`src/rtl/cpu_types_pkg.sv`:
```
// Shared CPU types: machine word, memory-stage controller states and the
// link-address granularity also used by the dcache snoop logic.
package cpu_types_pkg;

  localparam int XLEN = 32;

  // Low address bits ignored when comparing link addresses (word granularity)
  localparam int PKG_LINK_LSB = 2;

  typedef logic [XLEN-1:0] word_t;

  typedef enum logic [1:0] {
    IDLE = 2'd0,
    REQ  = 2'd1,
    DONE = 2'd2
  } memctrl_state_t;

endpackage

```
`src/rtl/memory_access_ctrl_link_reg.sv`:
```
// LL/SC link register: holds the linked word address and its valid flag,
// resolves set/clear/snoop priority and produces the SC success compare.
module link_reg
  import cpu_types_pkg::*;
#(
  parameter int WORD_W   = 32,
  parameter int LINK_LSB = PKG_LINK_LSB
) (
  input  logic              CLK,
  input  logic              nRST,
  input  logic              i_set,         // LL completing this cycle
  input  logic              i_clr,         // successful SC completing, or HALT
  input  logic [WORD_W-1:0] i_addr,        // address of the MEM-stage access
  input  logic              i_snoop_inv,
  input  logic [WORD_W-1:0] i_snoop_addr,
  output logic              o_link_valid,
  output logic              o_sc_ok
);

  logic [WORD_W-1:0] r_link_addr;
  logic              r_link_valid;
  logic              w_snoop_hit;

  // A snoop kills the link if it names the held word, or the word an LL is
  // linking in the same cycle; it always wins over the LL setting the link.
  assign w_snoop_hit = i_snoop_inv &
                       ((i_snoop_addr[WORD_W-1:LINK_LSB] == r_link_addr[WORD_W-1:LINK_LSB]) |
                        (i_set & (i_snoop_addr[WORD_W-1:LINK_LSB] == i_addr[WORD_W-1:LINK_LSB])));

  assign o_sc_ok = r_link_valid &
                   (r_link_addr[WORD_W-1:LINK_LSB] == i_addr[WORD_W-1:LINK_LSB]);

  assign o_link_valid = r_link_valid;

  // Update the link address on LL and the valid flag by priority snoop > set > clear
  always_ff @(posedge CLK or negedge nRST) begin
    if (!nRST) begin
      r_link_addr  <= '0;
      r_link_valid <= 1'b0;
    end else begin
      if (i_set) begin
        r_link_addr <= i_addr;
      end
      if (w_snoop_hit) begin
        r_link_valid <= 1'b0;
      end else if (i_set) begin
        r_link_valid <= 1'b1;
      end else if (i_clr) begin
        r_link_valid <= 1'b0;
      end
    end
  end

endmodule

```
`src/rtl/memory_access_ctrl.sv`:
```
// MEM-stage dcache access controller: issues the load/store request for the
// instruction in MEM, stalls the pipeline until dhit, and captures the word
// (or SC result) for the MEM/WB latch. Owns the LL/SC link register.
module memory_access_ctrl
  import cpu_types_pkg::*;
#(
  parameter int WORD_W   = 32,
  parameter int LINK_LSB = PKG_LINK_LSB
) (
  input  logic              CLK,
  input  logic              nRST,
  input  logic              valid,
  input  logic              memren,
  input  logic              memwen,
  input  logic              ll,
  input  logic              sc,
  input  logic              halt,
  input  logic [WORD_W-1:0] addr,
  input  logic [WORD_W-1:0] store_data,
  input  logic              dhit,
  input  logic [WORD_W-1:0] dload,
  input  logic              snoop_inv,
  input  logic [WORD_W-1:0] snoop_addr,
  output logic              dmemREN,
  output logic              dmemWEN,
  output logic [WORD_W-1:0] dmemaddr,
  output logic [WORD_W-1:0] dmemstore,
  output logic              mem_stall,
  output logic [WORD_W-1:0] rdata,
  output logic              link_valid
);

  memctrl_state_t    r_state;
  logic [WORD_W-1:0] r_rdata;

  logic w_access;
  logic w_in_req;
  logic w_req_done;
  logic w_sc_ok;
  logic w_link_set;
  logic w_link_clr;

  assign w_access   = valid & (memren | memwen);
  assign w_in_req   = (r_state == REQ);
  assign w_req_done = w_in_req & dhit;

  // LL links on completion; a completed SC (only reachable when it succeeded)
  // or a HALT reaching MEM drops the link.
  assign w_link_set = w_req_done & memren & ll;
  assign w_link_clr = (w_req_done & memwen & sc) |
                      ((r_state == IDLE) & valid & halt);

  link_reg #(
    .WORD_W   (WORD_W),
    .LINK_LSB (LINK_LSB)
  ) u_link_reg (
    .CLK          (CLK),
    .nRST         (nRST),
    .i_set        (w_link_set),
    .i_clr        (w_link_clr),
    .i_addr       (addr),
    .i_snoop_inv  (snoop_inv),
    .i_snoop_addr (snoop_addr),
    .o_link_valid (link_valid),
    .o_sc_ok      (w_sc_ok)
  );

  // Address and write data go straight through; only the strobes are gated
  assign dmemaddr  = addr;
  assign dmemstore = store_data;
  assign dmemREN   = w_in_req & memren;
  assign dmemWEN   = w_in_req & memwen;
  assign mem_stall = (r_state == IDLE) ? w_access : w_in_req;
  assign rdata     = r_rdata;

  // Sequence each access IDLE -> REQ -> DONE and capture the result word
  always_ff @(posedge CLK or negedge nRST) begin
    if (!nRST) begin
      r_state <= IDLE;
      r_rdata <= '0;
    end else begin
      case (r_state)
        IDLE: begin
          if (w_access) begin
            if (memwen && sc && !w_sc_ok) begin
              // A doomed SC never touches the cache; it just reports failure
              r_state <= DONE;
              r_rdata <= '0;
            end else begin
              r_state <= REQ;
            end
          end
        end
        REQ: begin
          if (dhit) begin
            r_state <= DONE;
            if (memren) begin
              r_rdata <= dload;
            end else if (sc) begin
              r_rdata <= {{(WORD_W-1){1'b0}}, 1'b1};
            end
          end
        end
        DONE: begin
          r_state <= IDLE;
        end
        default: begin
          r_state <= IDLE;
        end
      endcase
    end
  end

endmodule

```
`config.mk`:
```
export PLATFORM = ihp-sg13g2
export DESIGN_NAME = memory_access_ctrl
export DESIGN_NICKNAME = d
export VERILOG_FILES = /design/src/rtl/cpu_types_pkg.sv /design/src/rtl/memory_access_ctrl_link_reg.sv /design/src/rtl/memory_access_ctrl.sv
export SDC_FILE = /design/constraint.sdc
export NUM_CORES = 1
export LEC_CHECK = 0
export ABC_AREA = 1
export BUFFER_PORTS_ARGS = -buffer_cell sg13g2_buf_2
export CORE_UTILIZATION = 29
export CTS_BUF_LIST = sg13g2_buf_4 sg13g2_buf_8
export CTS_CLUSTER_DIAMETER = 200
export DETAILED_ROUTE_END_ITERATION = 8
export PLACE_DENSITY_LB_ADDON = 0.1
export SETUP_SLACK_MARGIN = 0.15
export SLEW_MARGIN = 30
export SYNTH_ARGS = -nofsm -noshare
export SYNTH_HDL_FRONTEND = slang
export SYNTH_HIERARCHICAL = 1
export SYNTH_SLANG_ARGS = --single-unit
```
`constraint.sdc`:
```
create_clock -name CLK -period 1.8 [get_ports CLK]
set_input_delay 0.36 -clock CLK [delete_from_list [all_inputs] [get_ports CLK]]
set_output_delay 0.36 -clock CLK [all_outputs]
set_load 0.05 [all_outputs]
```
==> results of run 1 <==
-- per-layer routing --
metal   up-vias  global-route usage (%)  share of wire [%]
Metal5        -                       0                  0
Metal4        0                  0.4963                2.3
Metal3       62                   11.84                 46
Metal2     1917                   17.26                 51
Metal1     2331                       -                  -
-- kinds of logic (layout without fill, tap and decap cells) --
kind of cell    Yosys count  count (layout)
buf+inv                 157             330
xor+xnor                 41              41
mux                       2               2
flops                    65              65
simple gates            316             316
compound gates           62              62
-- stage by stage --
stage | total power, mW | setup TNS, ps | std cells
after floorplan | 4.753 | 0 | 643
after global placement | 5.503 | -20.56 | 783
after detailed placement | 5.525 | -27.17 | 784
after CTS | 6.708 | 0 | 816
after global routing | 7.039 | 0 | 816
final | 6.662 | 0 | 816
-- sequential cells by signal, indices dropped and copies added (netlist names) --
| register | count |
|---|---|
| rdata | 32 |
| u_link_reg/r_link_addr | 30 |
| r_state | 2 |
| u_link_reg/o_link_valid | 1 |
-- report_power, final --
part | switching [mW] | internal, mW | total [mW]
clock | 0.451 | 0.711 | 1.16
combinational | 1.51 | 0.881 | 2.39
sequential | 0.310 | 2.80 | 3.11
total | 2.27 | 4.39 | 6.66
-- worst reg2reg max path: stages, from the launching register on --
cell and delay (ps):
dfrbpq_1 210, inv_1 80, a22oi_1 120, nand4_1 170, nor2_1 90, nand2_1 80, nor2_1 80, inv_1 70
nand3_1 40, a21oi_1 70, nand3_1 70, buf_8 100, buf_2 90, nand2_1 50, nand2_1 30
-- area by class of cell --
type                       instances  area [sq um]
clock buffer                      17         401.0
clock inverter                    15         81.65
fill                            1872         17190
inverter                          73         464.5
multi-input combinational        421          3792
sequential                        65          3188
timing repair buffer             225          2032
-- synthesized netlist by cell type, drive strengths merged (6+ instances only) --
cell	count
dfrbpq	65
nand2	145
xnor2	35
nor2	80
nand4	6
a22oi	25
nor2b	41
nand3	39
inv	73
buf	84
a21oi	9
o21ai	27
xor2	6
-- final timing paths --
check                                            from                         end  slack [ps]  cells past startpoint
max                        u_link_reg/r_link_addr[21]                    rdata[7]         310                     14
min                                         snoop_inv     u_link_reg/o_link_valid         270                      2
max reg2reg                u_link_reg/r_link_addr[21]                    rdata[7]         310                     14
min reg2reg                                  rdata[8]                    rdata[8]         280                      2
max in group asynchronous                        nRST                   rdata[17]         950                      3
min in group asynchronous                        nRST  u_link_reg/r_link_addr[21]         400                      1
==> results.cfg, run 1 <==
[place]
gp_congestion = 0.5651
place_area_sq_mm = 0.009453
dp_hpwl_um = 19000
io_buffers = 167
dp_slack_ps = -11.61

[detailed_routing]
vias_per_cell = 5.282
ant_nets = 0
drc = 0
detail_route.wl_per_cell_um = 27.05
wirelength_um = 22070
wl_metal2_um = 11330
dr_wl_metal3_um = 10240
drt_iter0_markers = 152
vias = 4310
wl_metal4_um = 501
dr.pass1.iters = 4

[worst_hold_path]
min_path_type = in2reg

[sta]
timing.fmax_mhz = 672.9
layout_setup_ws_ps = 314.0
fin_crit_sh_pct = 82.56
hold_viol_final = 0
rsz0062_at_grt = false
drv_fanout = 1
slew_violations = 0
tightest_slew_ps = 312.8
slew_headroom_pct = 87.52
hold_slack_ps = 268.3
fin_crit_ps = 1486
setup_viol = 0
clock_skew_ps = 3.386

[status]
status = finished with violations
violations = fanout limit

[floorplanning]
core-area_sq_mm = 0.02715
die-area_sq_mm = 0.04101
start_util_pct = 29.97
rows = 43
taps = 0
die_x_um = 202.5
boundaryPins = 238
die_y_um = 202.5

[clock_tree]
ctsHoldBuffers = 0
cts.path.max_buffers = 2
cts_tree = built
cts-root-buf = buf_8
path_clk_slew_ps = 30
htreeDepth = 4
cts_buffers = 17
cts_resized = 0
cts.sinks = 65
insertion_delay_ps = 230
cts_setup_buffers = 0

[layout]
mostFrequentLayoutCell = buf_2
final_cell_mix = 176 x buf_2, 138 x nand2_1, 74 x nor2_1
areaGrowthSynthToFinish_pct = 22.39
drive_gt1_share_pct = 30.15
fin_util_pct = 36.68
num_antenna_cells = 0
finalInstanceArea_sq_mm = 0.009959
nets = 941

[yosys]
yosys-top-cells-area = dfrbpq_1 39%, nand2_1 12%, nor2_1 6.7%, buf_1 6.2%, xnor2_1 6.2%
yosysWarnings = 4
synth_area_leader_cell = dfrbpq_1
synth.distinct_cells = 29
post-synth-top-area-fraction_pct = 39.13
muxShareOfSynthArea_pct = 0.4460
synth-xor-area-share_pct = 7.314
synth-compound-area-share_pct = 7.637
synth-seq-cells = 65
synth_fp_nets = 781
synth_ff_type = dfrbpq_1
synth_cells = 643
synth_comb_area_leader = simple AND/OR/NAND/NOR gates
syn_avg_cell_area_sq_um = 12.66
ys_seq_area_share_pct = 39.13
syn_area_sq_mm = 0.008138
yosys.area_share.simple_pct = 31.04

[critical_path]
cp_common_cell = nand2_1
start_kind = flip-flop
worstSetupPathType = reg2reg
cp_slowest_cell = dfrbpq_1
worst-path-buf-inv = 4
cp_data_required_time_ps = 1910
cp_cell_sequence = inv_1, a22oi_1, nand4_1, nor2_1, nand2_1, nor2_1, inv_1, nand3_1, a21oi_1, nand3_1, buf_8, buf_2, nand2_1, nand2_1
cpPeakStageDelay_ps = 210
arrival_ps = 1600
path_delay_family = simple AND/OR/NAND/NOR gates
cp_max_fo = 6
crit_path_end_kind = flip-flop

[power_and_ir_drop]
power_density_mw_per_mm2 = 668.9
leakagePower_nw = 1106
max-vdd-ir-drop_v = 0.006591

[grt]
grt_max_degree = 17
grt_pass1_wl_um = 32880
grt_overflow = 0
grt_pass1_vias = 4687
antenna_found_initial = 0
grt.total_usage_pct = 7.244

[run]
maxCapViolCount = 0
Note: power is estimated with default switching activity, not from simulation.
==> run 2: changes to the inputs <==
==> constraint.sdc (replaced) <==
create_clock -name CLK -period 1.2 [get_ports CLK]
set_input_delay 0.24 -clock CLK [delete_from_list [all_inputs] [get_ports CLK]]
set_output_delay 0.24 -clock CLK [all_outputs]
set_load 0.05 [all_outputs]
==> run 2 against run 1 <==
  * The run ends with fanout limit, setup timing unresolved
  * First-iteration DRC count increased by 41%
  * Hold slack worse by 120 ps
  * Final cell count grew 18%
  * Flip-flop and latch count unchanged
  * Via count is 14% higher
  * Clock power grew 53%
  * Final area up 24%
  * Utilization up 8.7 points
  * Largest cell class unchanged
  * Largest power group is now combinational logic
==> results.cfg, run 2 (synthesized netlist as in run 1, its figures left out) <==
[status]
status = finished with violations
violations = fanout limit, setup timing

[power_and_ir_drop]
pwr-share-clk_pct = 15.3
power_density_mw_per_mm2 = 938.0
p_seq_share_pct = 40.1
p_comb_share_pct = 44.7
switching_power_mw = 3.884
max-vdd-ir-drop_v = 0.01406
p_int_mw = 7.680
switching_share_pct = 33.58
leakagePower_nw = 1006

[detailed_routing]
wl_metal4_um = 510
dr.pass1.iters = 4
ant_nets = 0
drt_iter0_markers = 214
drc = 0
detail_route.wl_per_cell_um = 25.55
vias_per_cell = 5.099
vias = 4900
wirelength_um = 24560
wl_metal2_um = 13030
highest_layer = Metal4
dr_wl_metal3_um = 11020

[critical_path]
cp_data_required_time_ps = 1310
worstSetupPathType = reg2reg
arrival_ps = 1530
start_kind = flip-flop
crit_path_end_kind = flip-flop
cp_max_fo = 8

[sta]
hold_slack_ps = 148.4
hold_viol_final = 0
clock_skew_ps = 3.209
timing.fmax_mhz = 703.5
fin_setup_tns_ps = -6771
slew_headroom_pct = 90.64
slew_violations = 0
rsz0062_at_grt = true
tightest_slew_ps = 234.6
layout_setup_ws_ps = -221.4
fin_crit_sh_pct = 118.4
setup_viol = 36
fin_crit_ps = 1421
drv_fanout = 1

[floorplanning]
die-area_sq_mm = 0.04101
rows = 43
die_y_um = 202.5
start_util_pct = 29.97
boundaryPins = 238
die_x_um = 202.5
core-area_sq_mm = 0.02715
taps = 0

[place]
dp_cells = 900
dp_slack_ps = -432.5
gp_congestion = 0.5564
dp_hpwl_um = 20620
place_area_sq_mm = 0.01062
io_buffers = 167

[layout]
final_cell_mix = 173 x buf_2, 151 x buf_1, 75 x nand2_1
drive_gt1_share_pct = 38.61
multi_input_area_sq_mm = 0.004068
nets = 1086
finalInstanceArea_sq_mm = 0.01233
mostFrequentLayoutCell = buf_2
fillCellCount = 1754
areaGrowthSynthToFinish_pct = 51.50
final_cells = 961
seq_area_sq_mm = 0.003199
largest_register_ff_count = 32
num_antenna_cells = 0

[clock_tree]
ctsHoldBuffers = 0
cts.sinks = 65
path_clk_slew_ps = 30
insertion_delay_ps = 230
cts-root-buf = buf_8
cts.path.max_buffers = 2
cts_tree = built
cts_buffers = 17
htreeDepth = 4

[grt]
grt_max_degree = 17
grt_pass1_wl_um = 36590
grt_overflow = 0
antenna_found_initial = 0
grt.total_usage_pct = 8.027
grt_pass1_vias = 5228

[run]
maxCapViolCount = 0

[worst_hold_path]
min_path_type = in2reg
-- run 2: area by class of cell --
cell class | instances | share of cell area, %
inverter | 73 | 4.165
clock inverter | 15 | 0.6623
clock buffer | 17 | 3.252
multi-input combinational | 421 | 32.99
timing repair buffer | 370 | 32.98
sequential | 65 | 25.95
-- run 2: final timing paths --
check                      depth (start not counted)  slack, ps                 startpoint                 endpoint
max                                               14       -220  u_link_reg/r_link_addr[6]                rdata[15]
min                                                2        150                  snoop_inv  u_link_reg/o_link_valid
max reg2reg                                       14       -220  u_link_reg/r_link_addr[6]                rdata[15]
min reg2reg                                        2        290                   rdata[2]                 rdata[2]
max in group asynchronous                          3        530                       nRST                rdata[28]
min in group asynchronous                          1        270                       nRST                rdata[21]
-- run 2: per-stage QoR --
step	power, mW	utilization [%]
after detailed placement	9.146	39.11
after global placement	9.098	39.06
after global routing	12.22	45.41
final	11.56	45.41
after CTS	11.30	43.34
after floorplan	7.352	-
-- run 2: worst max-delay path, cell delays in order, from the launching register on --
cell and delay (ps):
dfrbpq_2 200, inv_1 50, a22oi_1 120, nand4_1 170, nor2_1 90, nand2_1 80, nor2_2 90, inv_2 50
nand3_1 50, a21oi_2 60, nand3_1 70, buf_8 110, buf_8 100, nand2_2 40, nand2_1 30
-- run 2: metal layers --
| metal | GRT usage [%] | up-vias |
|---|---|---|
| Metal3 | 13.02 | 82 |
| Metal1 | - | 2630 |
| Metal5 | 0 | - |
| Metal2 | 19.59 | 2188 |
| Metal4 | 0.2158 | 0 |
-- run 2: what timing repair did --
| item | CTS | global route |
|---|---|---|
| gates resized for setup | 79 | 52 |
| pin swaps | 13 | 32 |
| setup buffers | 14 | 15 |
| endpoints found under the setup margin | 68 | 68 |
-- run 2: power by group through the flow --
stage,logic (mW),registers [mW],clock network (mW)
after floorplan,2.15,5.20,0
after detailed placement,4.50,4.65,0
final,5.17,4.63,1.77
after global placement,4.45,4.65,0
after CTS,4.86,4.63,1.81
after global routing,5.60,4.72,1.90
==> run 3: changes to the inputs <==
==> constraint.sdc (replaced) <==
create_clock -name CLK -period 1.3 [get_ports CLK]
set_input_delay 0.13 -clock CLK [delete_from_list [all_inputs] [get_ports CLK]]
set_output_delay 0.13 -clock CLK [all_outputs]
set_load 0.05 [all_outputs]
==> run 3 against run 2 <==
  * The flow still finishes with violations (fanout limit, setup timing)
  * Final area down 4.1%
  * Hold slack got worse by 120 ps
  * Register-to-register slack better by 80 ps
  * Via count down 4.0%
  * Fmax down 1.1%
==> results.cfg, run 3 (synthesized netlist as in run 1, its figures left out) <==
[place]
dp_cells = 885
gp_congestion = 0.5647
io_buffers = 167
place_area_sq_mm = 0.01045
dp_hpwl_um = 20370
dp_slack_ps = -328.5

[critical_path]
cpPeakStageDelay_ps = 180
cp_cell_sequence = buf_1, buf_1, a22oi_1, nand4_1, nor2_1, nand2_1, nor2_2, inv_2, nand3_1, a21oi_2, nand3_1, buf_8, buf_16, nand2_2, nand2_1
regToRegStartpoint = u_link_reg/r_link_addr[29]
cp_slowest_cell = dfrbpq_2
cp_max_fo = 8
crit_start = u_link_reg/r_link_addr[29]
cp_data_required_time_ps = 1410
arrival_ps = 1550
worstSetupPathType = reg2reg
start_kind = flip-flop
reg2reg_depth = 15
crit_path_end_kind = flip-flop

[detailed_routing]
dr.pass1.iters = 4
vias_per_cell = 5.037
detail_route.wl_per_cell_um = 25.88
drt_iter0_markers = 154
drc = 0
ant_nets = 0
wirelength_um = 24180
vias = 4705

[layout]
final_cell_mix = 175 x buf_2, 142 x buf_1, 78 x nand2_2
fin_util_pct = 43.56
nets = 1059
drive_gt1_share_pct = 39.29
final_cells = 934
areaGrowthSynthToFinish_pct = 45.33
largest_register_ff_count = 32
finalInstanceArea_sq_mm = 0.01183
fillCellCount = 1787
num_antenna_cells = 0
mostFrequentLayoutCell = buf_2

[power_and_ir_drop]
power_density_mw_per_mm2 = 873.4
pwr-share-clk_pct = 15.7
p_comb_share_pct = 42.7
leakagePower_nw = 1021
max-vdd-ir-drop_v = 0.01419
p_seq_share_pct = 41.6
switching_share_pct = 33.99
switching_power_mw = 3.511
finalPower_mw = 10.33
p_int_mw = 6.817

[floorplanning]
start_util_pct = 29.97
taps = 0
core-area_sq_mm = 0.02715
die-area_sq_mm = 0.04101
die_x_um = 202.5
rows = 43
die_y_um = 202.5
boundaryPins = 238

[clock_tree]
cts_tree = built
cts-root-buf = buf_8
cts.path.max_buffers = 2
cts_buffers = 17
cts.sinks = 65
path_clk_slew_ps = 30
htreeDepth = 4
insertion_delay_ps = 230

[run]
maxCapViolCount = 0

[sta]
setup_viol = 32
hold_viol_final = 0
drv_fanout = 1
slew_headroom_pct = 90.76
fin_crit_ps = 1437
fin_setup_tns_ps = -3822
fin_crit_sh_pct = 110.6
timing.fmax_mhz = 695.7
slew_violations = 0
clock_skew_ps = 4.409
hold_slack_ps = 32.61
layout_setup_ws_ps = -137.3
rsz0062_at_grt = true
tightest_slew_ps = 231.8

[worst_hold_path]
min-delay-start = snoop_inv
min_path_type = in2reg
hold_path_depth = 2

[grt]
grt_overflow = 0
grt.total_usage_pct = 7.940
grt_pass1_vias = 5124
antenna_found_initial = 0
grt_pass1_wl_um = 35950
grt_max_degree = 17

[status]
status = finished with violations
violations = fanout limit, setup timing
==> run 3: cell count changes in the layout (fill, tap and decap cells not counted), moves of 2 or more <==
cell      delta
nand2_2      +8
buf_4        -5
dfrbpq_2    +10
nand2_1      -8
buf_2        +2
buf_1        -9
dfrbpq_1    -10
buf_8       -13
buf_16       -2
inv_4        -3
inv_1        +3
==> run 3: final timing paths <==
| check | to | slack [ps] |
|---|---|---|
| setup / recovery | rdata[1] | -140 |
| hold / removal | u_link_reg/o_link_valid | 30 |
| setup reg to reg | rdata[1] | -140 |
| hold reg to reg | rdata[8] | 290 |
| max in group asynchronous | rdata[4] | 750 |
| min in group asynchronous | u_link_reg/r_link_addr[12] | 160 |
==> run 3: power by group through the flow <==
stage | clock network, mW | logic, mW | registers [mW]
2_1_floorplan | 0 | 1.98 | 4.85
3_3_place_gp | 0 | 3.99 | 4.32
3_5_place_dp | 0 | 4.02 | 4.32
4_1_cts | 1.65 | 4.26 | 4.30
5_1_grt | 1.74 | 4.81 | 4.37
6_report | 1.62 | 4.42 | 4.30
==> run 3: repair_timing <==
action | 4_1_cts | 5_1_grt
hold buffers | 0 | 0
setup buffers | 12 | 5
gates resized for setup | 62 | 38
pin swaps | 13 | 10
setup endpoints to repair | 63 | 66
==> run 3: layout make-up <==
class	count	area (sq um)	share of cell area [%]
flip-flops and latches	65	3217	27.20
repair buffers	343	3549	30.01
clock buffers	17	401.0	3.391
multi-input cells	421	4091	34.60
inverters	73	486.3	4.112
clock inverters	15	81.65	0.6904
==> run 3: worst max-delay path, delay by kind of cell (launching register included) <==
kind	cells	cell delay, ps
AO/OA/AOI/OAI	2	180
flip-flops	1	180
AND/OR/NAND/NOR	8	550
buffers and inverters	5	400
==> run 3: per-layer routing <==
metal	GRT usage (%)	vias up	routed length (um)
Metal1	-	2582	-
Metal2	19.52	2071	13030
Metal3	12.88	52	10810
Metal5	0	-	0
Metal4	0.07552	0	334
